`config.mk`:
```
export PLATFORM = ihp-sg13g2
export DESIGN_NAME = vend_fsm_multi
export DESIGN_NICKNAME = d
export VERILOG_FILES = /design/src/rtl/vend_pkg.sv /design/src/rtl/vend_change_disp.sv /design/src/rtl/vend_fsm_multi.sv
export SDC_FILE = /design/constraint.sdc
export NUM_CORES = 1
export LEC_CHECK = 0
export BUFFER_PORTS_ARGS = -buffer_cell sg13g2_buf_2
export CAP_MARGIN = 40
export CELL_PAD_IN_SITES_DETAIL_PLACEMENT = 0
export CELL_PAD_IN_SITES_GLOBAL_PLACEMENT = 1
export CORE_UTILIZATION = 39
export CTS_CLUSTER_DIAMETER = 200
export DETAILED_ROUTE_END_ITERATION = 10
export PLACE_DENSITY_LB_ADDON = 0.1
export REMOVE_ABC_BUFFERS = 1
export SETUP_SLACK_MARGIN = 0.4
export SLEW_MARGIN = 40
export SYNTH_ARGS = -nofsm -noshare
export SYNTH_HDL_FRONTEND = slang
export SYNTH_SLANG_ARGS = --single-unit
```
`constraint.sdc`:
```
create_clock -name clock -period 1.4 [get_ports clock]
set_input_delay 0.07 -clock clock [delete_from_list [all_inputs] [get_ports clock]]
set_output_delay 0.07 -clock clock [all_outputs]
set_load 0.1 [all_outputs]
```
`src/rtl/vend_pkg.sv`:
```
// Shared definitions for the multi-item vending controller.
// Holds the coin code constants, the coin-to-unit conversion, the controller
// state type and the greedy change-coin selection used by the dispenser.
package vend_pkg;

    localparam logic [2:0] COIN_5  = 3'b001;
    localparam logic [2:0] COIN_10 = 3'b010;
    localparam logic [2:0] COIN_20 = 3'b101;

    typedef enum logic [1:0] {
        StIdle,
        StCredit,
        StVend,
        StChange
    } vend_state_e;

    // Value of a coin code in 5-rupee units; 0 marks an invalid code.
    function automatic logic [2:0] coin_units(input logic [2:0] code);
        logic [2:0] units;
        case (code)
            COIN_5:  units = 3'd1;
            COIN_10: units = 3'd2;
            COIN_20: units = 3'd4;
            default: units = 3'd0;
        endcase
        return units;
    endfunction

    // Largest coin that does not exceed the remaining credit.
    function automatic logic [2:0] change_select(input int unsigned credit);
        logic [2:0] code;
        if (credit >= 4) begin
            code = COIN_20;
        end else if (credit >= 2) begin
            code = COIN_10;
        end else begin
            code = COIN_5;
        end
        return code;
    endfunction

endpackage

```
`src/rtl/vend_change_disp.sv`:
```
// Greedy change dispenser with a valid/ready handshake.
// Ports:
//   clk_i, rst_i      clock and synchronous active-high reset
//   start_i, load_i   load the amount to pay out (in units) and begin
//   change_ready_i    dispenser driver accepts the offered coin
//   change_valid_o    a coin is offered
//   change_coin_o     offered coin code, stable until accepted; 0 when idle
//   rem_o             amount still to be paid out
//   done_o            the last coin is being accepted this cycle
module vend_change_disp
    import vend_pkg::*;
#(
    parameter int unsigned UNIT_W = 6
) (
    input  logic              clk_i,
    input  logic              rst_i,
    input  logic              start_i,
    input  logic [UNIT_W-1:0] load_i,
    input  logic              change_ready_i,
    output logic              change_valid_o,
    output logic [2:0]        change_coin_o,
    output logic [UNIT_W-1:0] rem_o,
    output logic              done_o
);

    logic              active_q, active_d;
    logic [UNIT_W-1:0] rem_q, rem_d;
    logic [2:0]        coin_code;
    logic [UNIT_W-1:0] coin_val;
    logic              take;

    always_ff @(posedge clk_i) begin
        if (rst_i) begin
            active_q <= 1'b0;
            rem_q    <= '0;
        end else begin
            active_q <= active_d;
            rem_q    <= rem_d;
        end
    end

    always_comb begin
        coin_code = change_select(32'(rem_q));
        coin_val  = UNIT_W'(coin_units(coin_code));
        take      = active_q & change_ready_i;
        // Greedy choice never exceeds rem_q, so equality marks the final coin.
        done_o    = take && (rem_q == coin_val);
        active_d  = active_q;
        rem_d     = rem_q;
        if (start_i) begin
            active_d = (load_i != '0);
            rem_d    = load_i;
        end else if (take) begin
            rem_d = rem_q - coin_val;
            if (done_o) begin
                active_d = 1'b0;
            end
        end
    end

    assign change_valid_o = active_q;
    assign change_coin_o  = active_q ? coin_code : 3'b000;
    assign rem_o          = rem_q;

endmodule

```
`src/rtl/vend_fsm_multi.sv`:
```
// Multi-item coin vending controller.
// Accepts 5/10/20 Rs coins into a credit accumulator (units of 5 Rs), vends a
// selected item at its per-item price and pays change or a cancel refund one
// coin per handshake through vend_change_disp.
// Ports:
//   clock, reset             clock, synchronous active-high reset
//   coin_valid, coin         coin strobe and code
//   sel_valid, sel_item      item selection strobe and index
//   cancel                   refund request strobe
//   change_ready             change dispenser accepts a coin
//   coin_reject, sel_nack    one-cycle refusal pulses
//   vend, vend_item          one-cycle dispense pulse and item index
//   change_valid, change_coin  offered change coin
//   credit                   current credit in units
//   busy                     vending or paying change
//   sold_out                 per-item empty flags
// Optional feature: define VEND_INVENTORY_EN for per-item stock counters.
module vend_fsm_multi
    import vend_pkg::*;
#(
    parameter int unsigned NUM_ITEMS = 4,
    parameter int unsigned UNIT_W = 6,
    parameter int unsigned MAX_CREDIT = 20,
    parameter logic [NUM_ITEMS*UNIT_W-1:0] ITEM_PRICES = {NUM_ITEMS{UNIT_W'(4)}},
    parameter int unsigned STOCK_INIT = 8,
    localparam int unsigned SEL_W = $clog2(NUM_ITEMS)
) (
    input  logic                 clock,
    input  logic                 reset,
    input  logic                 coin_valid,
    input  logic [2:0]           coin,
    input  logic                 sel_valid,
    input  logic [SEL_W-1:0]     sel_item,
    input  logic                 cancel,
    input  logic                 change_ready,
    output logic                 coin_reject,
    output logic                 sel_nack,
    output logic                 vend,
    output logic [SEL_W-1:0]     vend_item,
    output logic                 change_valid,
    output logic [2:0]           change_coin,
    output logic [UNIT_W-1:0]    credit,
    output logic                 busy,
    output logic [NUM_ITEMS-1:0] sold_out
);

    localparam int unsigned SUM_W = UNIT_W + 1;
    localparam logic [SUM_W-1:0] MAX_SUM = SUM_W'(MAX_CREDIT);

    if (MAX_CREDIT >= (2 ** UNIT_W)) begin : g_chk_credit
        $error("MAX_CREDIT does not fit in UNIT_W bits");
    end
    if (NUM_ITEMS < 2 || NUM_ITEMS > 16) begin : g_chk_items
        $error("NUM_ITEMS must be in 2..16");
    end
    if (UNIT_W < 3 || STOCK_INIT < 1) begin : g_chk_widths
        $error("UNIT_W must hold a 20 Rs coin and STOCK_INIT must be nonzero");
    end

    vend_state_e       state_q, state_d;
    logic [UNIT_W-1:0] credit_q, credit_d;
    logic [SEL_W-1:0]  item_q, item_d;
    logic              reject_q, reject_d;
    logic              nack_q, nack_d;

    logic [UNIT_W-1:0] price;
    logic              sel_sold;
    logic              sel_ok;
    logic [SUM_W-1:0]  coin_sum;
    logic              coin_ok;
    logic              disp_start;
    logic              disp_done;
    logic [UNIT_W-1:0] disp_rem;

    // State register.
    always_ff @(posedge clock) begin
        if (reset) begin
            state_q  <= StIdle;
            credit_q <= '0;
            item_q   <= '0;
            reject_q <= 1'b0;
            nack_q   <= 1'b0;
        end else begin
            state_q  <= state_d;
            credit_q <= credit_d;
            item_q   <= item_d;
            reject_q <= reject_d;
            nack_q   <= nack_d;
        end
    end

    // Next-state logic.
    always_comb begin
        price    = '0;
        sel_sold = 1'b0;
        for (int unsigned i = 0; i < NUM_ITEMS; i++) begin
            if (32'(sel_item) == i) begin
                price    = ITEM_PRICES[i*UNIT_W +: UNIT_W];
                sel_sold = sold_out[i];
            end
        end
        sel_ok   = (32'(sel_item) < NUM_ITEMS) && (credit_q >= price) && !sel_sold;
        coin_sum = {1'b0, credit_q} + SUM_W'(coin_units(coin));
        coin_ok  = (coin_units(coin) != 3'd0) && (coin_sum <= MAX_SUM);

        state_d    = state_q;
        credit_d   = credit_q;
        item_d     = item_q;
        reject_d   = 1'b0;
        nack_d     = 1'b0;
        disp_start = 1'b0;

        unique case (state_q)
            StIdle, StCredit: begin
                if (cancel) begin
                    // Cancel owns the cycle even when there is nothing to refund.
                    reject_d = coin_valid;
                    nack_d   = sel_valid;
                    if (credit_q != '0) begin
                        state_d    = StChange;
                        disp_start = 1'b1;
                        credit_d   = '0;
                    end
                end else if (sel_valid) begin
                    reject_d = coin_valid;
                    if (sel_ok) begin
                        state_d  = StVend;
                        credit_d = credit_q - price;
                        item_d   = sel_item;
                    end else begin
                        nack_d = 1'b1;
                    end
                end else if (coin_valid) begin
                    if (coin_ok) begin
                        credit_d = coin_sum[UNIT_W-1:0];
                        state_d  = StCredit;
                    end else begin
                        reject_d = 1'b1;
                    end
                end
            end
            StVend: begin
                reject_d = coin_valid;
                nack_d   = sel_valid;
                if (credit_q != '0) begin
                    // The dispenser takes over the remainder; credit is read from it.
                    state_d    = StChange;
                    disp_start = 1'b1;
                    credit_d   = '0;
                end else begin
                    state_d = StIdle;
                end
            end
            StChange: begin
                reject_d = coin_valid;
                nack_d   = sel_valid;
                if (disp_done) begin
                    state_d = StIdle;
                end
            end
            default: state_d = StIdle;
        endcase
    end

    // Outputs.
    always_comb begin
        vend        = (state_q == StVend);
        vend_item   = vend ? item_q : '0;
        busy        = (state_q == StVend) || (state_q == StChange);
        coin_reject = reject_q;
        sel_nack    = nack_q;
        credit      = (state_q == StChange) ? disp_rem : credit_q;
    end

    vend_change_disp #(
        .UNIT_W (UNIT_W)
    ) u_change_disp (
        .clk_i          (clock),
        .rst_i          (reset),
        .start_i        (disp_start),
        .load_i         (credit_q),
        .change_ready_i (change_ready),
        .change_valid_o (change_valid),
        .change_coin_o  (change_coin),
        .rem_o          (disp_rem),
        .done_o         (disp_done)
    );

`ifdef VEND_INVENTORY_EN
    localparam int unsigned STOCK_W = $clog2(STOCK_INIT + 1);

    logic [STOCK_W-1:0] stock_q [NUM_ITEMS];
    logic [STOCK_W-1:0] stock_d [NUM_ITEMS];

    always_ff @(posedge clock) begin
        if (reset) begin
            for (int unsigned i = 0; i < NUM_ITEMS; i++) begin
                stock_q[i] <= STOCK_W'(STOCK_INIT);
            end
        end else begin
            stock_q <= stock_d;
        end
    end

    always_comb begin
        stock_d = stock_q;
        for (int unsigned i = 0; i < NUM_ITEMS; i++) begin
            if (state_q == StVend && 32'(item_q) == i && stock_q[i] != '0) begin
                stock_d[i] = stock_q[i] - STOCK_W'(1);
            end
        end
    end

    always_comb begin
        sold_out = '0;
        for (int unsigned i = 0; i < NUM_ITEMS; i++) begin
            sold_out[i] = (stock_q[i] == '0);
        end
    end
`else
    assign sold_out = '0;
`endif

endmodule

```
==> summary.txt, run 1 <==
Detail Route Antenna Nets = 0
Final WL = 6485 um
Finished Cell Area = 3707 um2
TAP cells = 0
Die Ht = 116.9 um
Final Setup Violations = 0
Crit-path max cell delay = 230 ps
Placed instance area = 3041 um2
Mapped Avg Cell Area = 13.22 um2
Vias per inst = 6.028
Largest net degree at the start of global routing = 9
YS warnings = 1
Kind of critical path = flip-flop to flip-flop
CTS clk-pin slew, worst paths = 50 ps
Crit path time final = 1249 ps
RSZ-0062 raised after global routing = yes
Compound-Gate Fraction of Synth Area = 0.2100
Fmax = 800.5 MHz
Outcome = completed
Pwr dens = 363.0 nW/um2
CP Launch Type = flip-flop
Mux cell area share after synthesis = 0.05544
Std cell rows = 21
Worst hold margin = 45.25 ps
Commonest non-fill, non-tap cell in the layout = buf_1
Clock Skew = 5.759 ps
Post-synth top area cell = dfrbpq_1
Maximum vdd drop = 2.385 mV
Fill count = 392
Residual DRC = 0
Port bufs = 26
Gpl congestion = 0.4897
Via Count = 1724
Ports = 31
Die area = 13670 um2
Area delta synth->final = 41.58%
H-Tree Depth = 2
Worst Setup End Kind = flip-flop
Top cells by area, synth = dfrbpq_1, a21oi_1, o21ai_1
HP Class = input pin to flip-flop
Max Cap Viol = 0
CTS tree = done
Fin util = 0.5723
Initial antenna violation count = 0
Max-slew violations = 0
TritonCTS buffer count = 5
WL/cell = 22.67 um
Post-DP HPWL = 4647 um
Crit-path max FO = 7
Final hold vios = 0
Clock root cell = buf_4
Die X-Extent = 116.9 um
Sequential Area = 948.9 um2
Pre-antenna DRT Iters = 4
Slew HR = 0.9147
Clock Tree Buf Depth = 2
Max-fanout violation count = 0
Tot GR Track Use = 0.06612
Yosys cell types = 28
Worst-Skew Late Latency = 190 ps
Sink Count = 19
CP required = 1460 ps
Buffers & Inverters on Critical Path = 0
GRT overflow = 0
Combined area of the multi-input logic cells = 1611 um2
Starting Density = 0.4042
Share of cells above drive strength 1 = 0.2692
Critical path data arrival time = 1310 ps
Crit-path leading delay family = simple AND/OR/NAND/NOR gates
Simple-Gate Fraction of Synth Area = 0.2973
Post-Synthesis Cell Area = 2618 um2
Post-synthesis sequential element count = 19
Xor/xnor share of the synthesized area = 0.01663
Measured slew at the worst slew-check pin = 213.8 ps
Crit path cell chain = and3_1 > or3_1 > a221oi_1 > and2_2 > nand4_1 > a221oi_1
Most frequent cells in the layout = buf_1, buf_2, o21ai_1
Core area = 6477 um2
LEAKAGE = 0.1927 uW
Sequential area share after synthesis = 0.3555
Slowest-stage cell, CP = dfrbpq_2
Mapped Cells = 198
1st-iter DRT viols = 109
ANT cells = 0
Largest family of logic cells by synthesized area = simple AND/OR/NAND/NOR gates
Final nets = 298
First-pass GRT wire length = 10170 um
Number of global-route vias before repair = 1654
Post-synth top area share = 0.3555
Most used cell, CP = a221oi_1
Fin crit share = 0.8923
[through the flow]
stage / std cells / setup slack [ps] / power [uW] / TNS [ps]
floorplan: 207 / -551.0 / 954.9 / -4330
global placement: 250 / 116.4 / 1021 / 0
detailed placement: 250 / 100.7 / 1022 / 0
CTS: 269 / 220.2 / 1320 / 0
global route: 286 / 94.07 / 1404 / 0
finish: 286 / 150.8 / 1346 / 0
[state kept, by name (all words and copies together), names as in the netlist]
register	cells
credit_q	6
state_q	2
item_q	2
u_change_disp.rem_o	6
sel_nack	1
coin_reject	1
u_change_disp.change_valid_o	1
[where the power goes]
| part | internal, uW | switching, uW |
|---|---|---|
| logic | 107 | 182 |
| registers | 767 | 16.6 |
| clock network | 134 | 139 |
| total | 1010 | 338 |
[area by class of cell]
class	count	share of cell area
clock buffers	5	0.01958
clock inverters	1	0.001468
inverters	12	0.02007
multi-input cells	153	0.4347
flip-flops and latches	19	0.2560
tie cells	23	0.04503
repair buffers	73	0.2232
[Yosys cell counts]
| master | number |
|---|---|
| a21oi_1 | 26 |
| nor2_1 | 22 |
| o21ai_1 | 21 |
| dfrbpq_1 | 19 |
| nand2_1 | 14 |
| inv_1 | 12 |
| buf_1 | 10 |
| and2_1 | 8 |
| mux2_1 | 8 |
| a221oi_1 | 6 |
| nand2b_1 | 6 |
| nand3_1 | 6 |
| nand3b_1 | 5 |
| nor3_1 | 5 |
| or2_1 | 4 |
| and3_1 | 3 |
| nand4_1 | 3 |
| nor2b_1 | 3 |
| or4_1 | 3 |
| xnor2_1 | 3 |
| a21o_1 | 2 |
| buf_2 | 2 |
| nor4_1 | 2 |
| a22oi_1 | 1 |
| and4_1 | 1 |
| or3_1 | 1 |
| tiehi | 1 |
| tielo | 1 |
[kinds of logic after synthesis]
| group | count (synthesis) |
|---|---|
| simple gates | 86 |
| compound gates | 56 |
| buf+inv | 24 |
| flops | 19 |
| mux | 8 |
| xor+xnor | 3 |
| other cells | 2 |
[layer usage]
| layer | wire [um] | vias to the layer above | part of all wire | GRT usage |
|---|---|---|---|---|
| Metal2 | 3454 | 799 | 0.53 | 0.1703 |
| Metal3 | 2740 | 64 | 0.42 | 0.1005 |
| Metal4 | 290 | 0 | 0.045 | 0.003128 |
| Metal5 | 0 | - | 0 | 0 |
| Metal1 | - | 861 | - | - |
[worst reg2reg max path, stage delays in order, from the launching register on]
cell and delay [ps]:
dfrbpq_2 230, and3_1 90, or3_1 150, a221oi_1 210
and2_2 160, nand4_1 120, a221oi_1 150
[worst paths after layout]
kind	startpoint	endpoint	slack (ps)	cells past startpoint
worst min register to register	item_q[1]	item_q[1]	300	2
worst max-delay path	credit_q[2]	credit_q[0]	150	6
worst min-delay path	reset	item_q[0]	50	2
worst max register to register	credit_q[2]	credit_q[0]	150	6
[repair_timing]
| item | in CTS | in global routing |
|---|---|---|
| setup buffers | 13 | 17 |
| hold buffers | 0 | 0 |
| endpoints found under the hold margin | 0 | 0 |
| setup endpoints to repair | 30 | 30 |
| pin swaps | 14 | 15 |
| gates resized for setup | 41 | 32 |
Note: power is estimated with default switching activity, not from simulation.
==> run 2: changes to the inputs <==
--- a/config.mk
+++ b/config.mk
@@ -9,7 +9,8 @@
 export CAP_MARGIN = 40
 export CELL_PAD_IN_SITES_DETAIL_PLACEMENT = 0
 export CELL_PAD_IN_SITES_GLOBAL_PLACEMENT = 1
-export CORE_UTILIZATION = 39
+export CORE_UTILIZATION = 40
+export CTS_BUF_LIST = sg13g2_buf_4
 export CTS_CLUSTER_DIAMETER = 200
 export DETAILED_ROUTE_END_ITERATION = 10
 export PLACE_DENSITY_LB_ADDON = 0.1
@@ -19,3 +20,4 @@
 export SYNTH_ARGS = -nofsm -noshare
 export SYNTH_HDL_FRONTEND = slang
 export SYNTH_SLANG_ARGS = --single-unit
+export TNS_END_PERCENT = 20
==> run 2 against run 1 <==
Compared with the run above:
- clock skew is 2.7 ps higher
- flip-flop and latch count stayed put
- maximum frequency decreased by 1.2%
- clock power about the same
- critical path depth is 2 higher
- total power shrank 2.3%
- first-iteration DRC count increased by 38%
- die area shrank 1.8%
- count of clock-buffer cells in the layout is the same
- critical endpoint is now state_q[0]
==> summary.txt, run 2 (synthesis gave the netlist of run 1 again) <==
Outcome = completed
Slowest-stage cell, CP = dfrbpq_2
WL/cell = 23.29 um
TritonCTS buffer count = 5
Crit-path max cell delay = 200 ps
Crit path cell chain = buf_2 > or4_1 > buf_1 > a22oi_1 > o21ai_1 > buf_2 > nor3_2 > mux2_1
Final Setup Violations = 0
Pre-antenna DRT Iters = 4
Max-slew violations = 0
Starting Density = 0.4090
HP Class = input pin to flip-flop
Maximum vdd drop = 2.730 mV
Core area = 6401 um2
Ports = 31
Buffers & Inverters on Critical Path = 3
Fin crit share = 0.9027
Clock Tree Buf Depth = 2
Slew HR = 0.9131
Largest net degree at the start of global routing = 9
CP required = 1480 ps
Number of global-route vias before repair = 1611
Port bufs = 26
Vias per inst = 5.886
Fmax = 791.3 MHz
Worst reg2reg setup slack = 140 ps
Die Ht = 115.9 um
Crit path time final = 1264 ps
Post-DP HPWL = 4865 um
Post-Place Cells = 249
Tot GR Track Use = 0.06829
Final Total Pwr = 1314 uW
Final WL = 6521 um
Critical path data arrival time = 1340 ps
Area delta synth->final = 31.46%
Gpl congestion = 0.4671
Commonest non-fill, non-tap cell in the layout = buf_1
CTS clk-pin slew, worst paths = 50 ps
ANT cells = 0
Hold bufs inserted after CTS = 0
First-pass GRT wire length = 10470 um
Fill count = 383
Clock root cell = buf_4
Std cell rows = 21
Worst Setup End Kind = flip-flop
Worst hold margin = 55.86 ps
Max Cap Viol = 0
LEAKAGE = 0.1985 uW
Final hold vios = 0
Fin util = 0.5377
Finished Cell Area = 3442 um2
RSZ-0062 raised after global routing = yes
Crit-path leading delay family = buffers and inverters
Detail Route Antenna Nets = 0
H-Tree Depth = 2
Worst-Skew Late Latency = 190 ps
Die X-Extent = 115.9 um
Most used cell, CP = buf_2
Initial antenna violation count = 0
Via Count = 1648
Crit-path max FO = 6
Kind of critical path = flip-flop to flip-flop
GRT overflow = 0
Pwr dens = 381.9 nW/um2
Share of cells above drive strength 1 = 0.2107
Final nets = 292
Layout Cells excl Fill = 280
Clock Skew = 8.448 ps
1st-iter DRT viols = 150
Placed instance area = 3035 um2
Max-fanout violation count = 0
Measured slew at the worst slew-check pin = 218.0 ps
Residual DRC = 0
CTS tree = done
TAP cells = 0
Most frequent cells in the layout = buf_1, buf_2, a21oi_1, o21ai_1
Die area = 13430 um2
Sink Count = 19
CP Launch Type = flip-flop
==> run 2: cell count changes in the layout (fill, tap and decap cells not counted), moves of 5 or more <==
cell,previous run,this run
buf_8,13,3
buf_2,22,30
dfrbpq_1,9,14
dfrbpq_2,10,5
==> run 2: cell type report <==
cell class	count	area (um2)	share of cell area
Clock buffer	5	72.58	0.02109
Multi-Input combinational cell	153	1589	0.4618
Inverter	12	70.76	0.02056
Clock inverter	1	5.443	0.001581
Timing Repair Buffer	67	596.9	0.1734
Tie cell	23	166.9	0.04850
Sequential cell	19	939.9	0.2731
==> run 2: tightest hold or removal path, cell delays in order <==
cell and delay (ps):
buf_2 60, nand3_1 40, a21oi_1 50
==> run 2: final timing paths <==
kind,from,endpoint,cells after the start
setup / recovery,credit_q[1],state_q[0],8
hold / removal,sel_item[0],item_q[0],3
setup reg to reg,credit_q[1],state_q[0],8
hold reg to reg,item_q[0],item_q[0],2
==> run 2: report_power, final <==
part / switching (uW) / internal [uW] / total (uW)
Sequential: 18.7 / 764 / 783
Combinational: 175 / 87.1 / 262
Clock: 136 / 134 / 270
Total: 330 / 985 / 1310
==> run 2: repair_timing <==
item | CTS | global route
setup buffers | 17 | 8
pin swaps | 16 | 7
resized for setup | 30 | 3
endpoints found under the setup margin | 30 | 30
==> run 2: per-layer routing <==
layer / wire length [um] / vias to the layer above / GRT usage
Metal4: 328 / 0 / 0
Metal1: - / 851 / -
Metal3: 2680 / 62 / 0.1005
Metal2: 3512 / 735 / 0.1837
Metal5: 0 / - / 0
==> run 2: through the flow <==
stage / setup TNS [ps] / setup WS (ps)
finish: 0 / 136.2
global route: 0 / 48.49
CTS: 0 / 198.8
detailed placement: 0 / 61.53
global placement: 0 / 116.2
floorplan: -4330 / -551.0
==> run 3: changes to the inputs <==
--- a/config.mk
+++ b/config.mk
@@ -9,7 +9,8 @@
 export CAP_MARGIN = 40
 export CELL_PAD_IN_SITES_DETAIL_PLACEMENT = 0
 export CELL_PAD_IN_SITES_GLOBAL_PLACEMENT = 1
-export CORE_UTILIZATION = 40
+export CORE_ASPECT_RATIO = 0.5
+export CORE_UTILIZATION = 30
 export CTS_BUF_LIST = sg13g2_buf_4
 export CTS_CLUSTER_DIAMETER = 200
 export DETAILED_ROUTE_END_ITERATION = 10
==> run 3 against run 2 <==
Compared with the run above:
- sequential power fell by 0.5%
- via count fell by 1.5%
- count of clock-buffer cells in the layout did not move
- register-to-register slack got worse by 20 ps
- final cell count rose by 0.71%
- clock skew fell by 1.8 ps
- sequential share of layout area rose by 0.18 points
- first-iteration DRC count fell by 37%
==> summary.txt, run 3 (synthesis gave the netlist of run 1 again) <==
GR Layer Usage Metal2 = 0.1141
Final hold vios = 0
Hold bufs inserted after CTS = 0
Most Crowded Layer GR = Metal2
Residual DRC = 0
Crit path time final = 1283 ps
Crit-path max cell delay = 200 ps
Max Cap Viol = 0
TritonCTS buffer count = 5
Net Sw Frac = 0.2526
Measured slew at the worst slew-check pin = 219.3 ps
Outcome = completed
CP Launch Type = flip-flop
Worst-Skew Late Latency = 190 ps
Fill count = 570
Logic gate share of total power = 0.204
Clock Tree Buf Depth = 2
Routed length on Metal4 = 93 um
Max-fanout violation count = 0
Tot GR Track Use = 0.05405
Core area = 8451 um2
Most used cell, CP = buf_2
Gpl congestion = 0.4844
Initial antenna violation count = 0
Wl on Metal2 = 3164 um
Maximum vdd drop = 12.54 mV
Crit-path leading delay family = compound AO/OA/AOI/OAI gates
Via Count = 1623
RSZ-0062 raised after global routing = yes
Final Setup Violations = 0
Seq pwr share = 0.588
Slowest-stage cell, CP = dfrbpq_2
Die area = 16890 um2
Most frequent cells in the layout = buf_1, buf_2, a21oi_1
Switching power = 334.6 uW
Sequential Area = 941.7 um2
Worst Setup End Kind = flip-flop
Fin crit share = 0.9164
Share of cells above drive strength 1 = 0.2021
Commonest non-fill, non-tap cell in the layout = buf_1
Die Ht = 101.1 um
First-pass GRT wire length = 10480 um
H-Tree Depth = 2
Internal = 989.5 uW
Detail Route Antenna Nets = 0
Setup TNS = 0 ps
WL/cell = 23.67 um
Kind of critical path = flip-flop to flip-flop
Buffers & Inverters on Critical Path = 4
Sink Count = 19
Fmax = 779.4 MHz
Pre-antenna DRT Iters = 4
Max-slew violations = 0
Clock root cell = buf_4
Pwr dens = 386.6 nW/um2
Dpl ws = 16.62 ps
LEAKAGE = 0.3241 uW
Final WL = 6675 um
Crit path cell chain = inv_4 > and3_1 > or3_1 > buf_1 > a221oi_1 > buf_2 > buf_2 > a21oi_2 > o21ai_1 > a21oi_1
Metal3 Usage GRT = 0.1027
Starting Density = 0.3098
TAP cells = 0
ANT cells = 0
Port bufs = 26
Slew HR = 0.9125
Clock Skew = 6.636 ps
Die X-Extent = 167.1 um
CP required = 1460 ps
HP Class = input pin to flip-flop
GRT Metal4 Usage = 0
GRT overflow = 0
1st-iter DRT viols = 94
Area delta synth->final = 30.84%
Post-DP HPWL = 5235 um
Critical path data arrival time = 1350 ps
Largest net degree at the start of global routing = 9
Clk pwr share = 0.208
CTS clk-pin slew, worst paths = 40 ps
Ports = 31
Final nets = 294
Number of global-route vias before repair = 1665
Vias per inst = 5.755
Crit-path max FO = 4
CTS tree = done
Metal3 WL post-DR = 3414 um
Std cell rows = 17
Combined area of the multi-input logic cells = 1559 um2
Setup ws final = 117.0 ps
[run 3: changes by cell type in the layout (fill, tap and decap cells not counted), moves of 2 or more]
cell / change
a21oi_1: +3
inv_1: -2
buf_4: +4
nor2_1: +2
inv_2: +2
nor2_2: -2
a21oi_2: -3
buf_8: -2
[run 3: timing repair]
item                       CTS  global route
setup endpoints to repair   30            30
resized for setup           20             9
pin swaps                    7            11
setup buffers               10             7
[run 3: path summary, 6_finish.rpt]
check	startpoint	to	slack, ps	cells after the start
max	credit_q[1]	credit_q[1]	120	10
min	sel_item[1]	item_q[1]	60	3
max reg2reg	credit_q[1]	credit_q[1]	120	10
min reg2reg	item_q[0]	item_q[0]	300	2
[run 3: worst register-to-register path: stages, from the launching register on]
cell	delay (ps)
dfrbpq_2	200
inv_4	30
and3_1	70
or3_1	130
buf_1	70
a221oi_1	180
buf_2	140
buf_2	80
a21oi_2	60
o21ai_1	100
a21oi_1	80
[run 3: final cells by class]
| type | instances | area share |
|---|---|---|
| flip-flops and latches | 19 | 0.2749 |
| multi-input cells | 153 | 0.4550 |
| inverters | 12 | 0.02172 |
| repair buffers | 69 | 0.1769 |
| tie cells | 23 | 0.04873 |
| clock buffers | 5 | 0.02119 |
| clock inverters | 1 | 0.001589 |
[run 3: power by group through the flow]
stage / logic, uW / registers [uW] / clock network (uW)
finish: 270 / 779 / 275
CTS: 264 / 779 / 281
floorplan: 149 / 806 / 0
global route: 297 / 781 / 302
global placement: 246 / 786 / 0
detailed placement: 247 / 786 / 0
[run 3: through the flow]
stage | util | hold WS (ps) | instances | instance area [um2] | total power [uW]
final | 0.4053 | 55.54 | 282 | 3426 | 1324
after floorplan | - | 122.7 | 207 | 2680 | 954.9
after global routing | 0.4053 | 60.59 | 282 | 3426 | 1380
after detailed placement | 0.3682 | 254.1 | 259 | 3112 | 1033
after global placement | 0.3682 | 253.6 | 259 | 3112 | 1032
after CTS | 0.3952 | 51.18 | 275 | 3340 | 1324
[run 3: metal layers]
layer   up-vias  part of all wire
Metal5        -           0.00045
Metal4        2             0.014
Metal2      741              0.47
Metal3       31              0.51
Metal1      849                 -
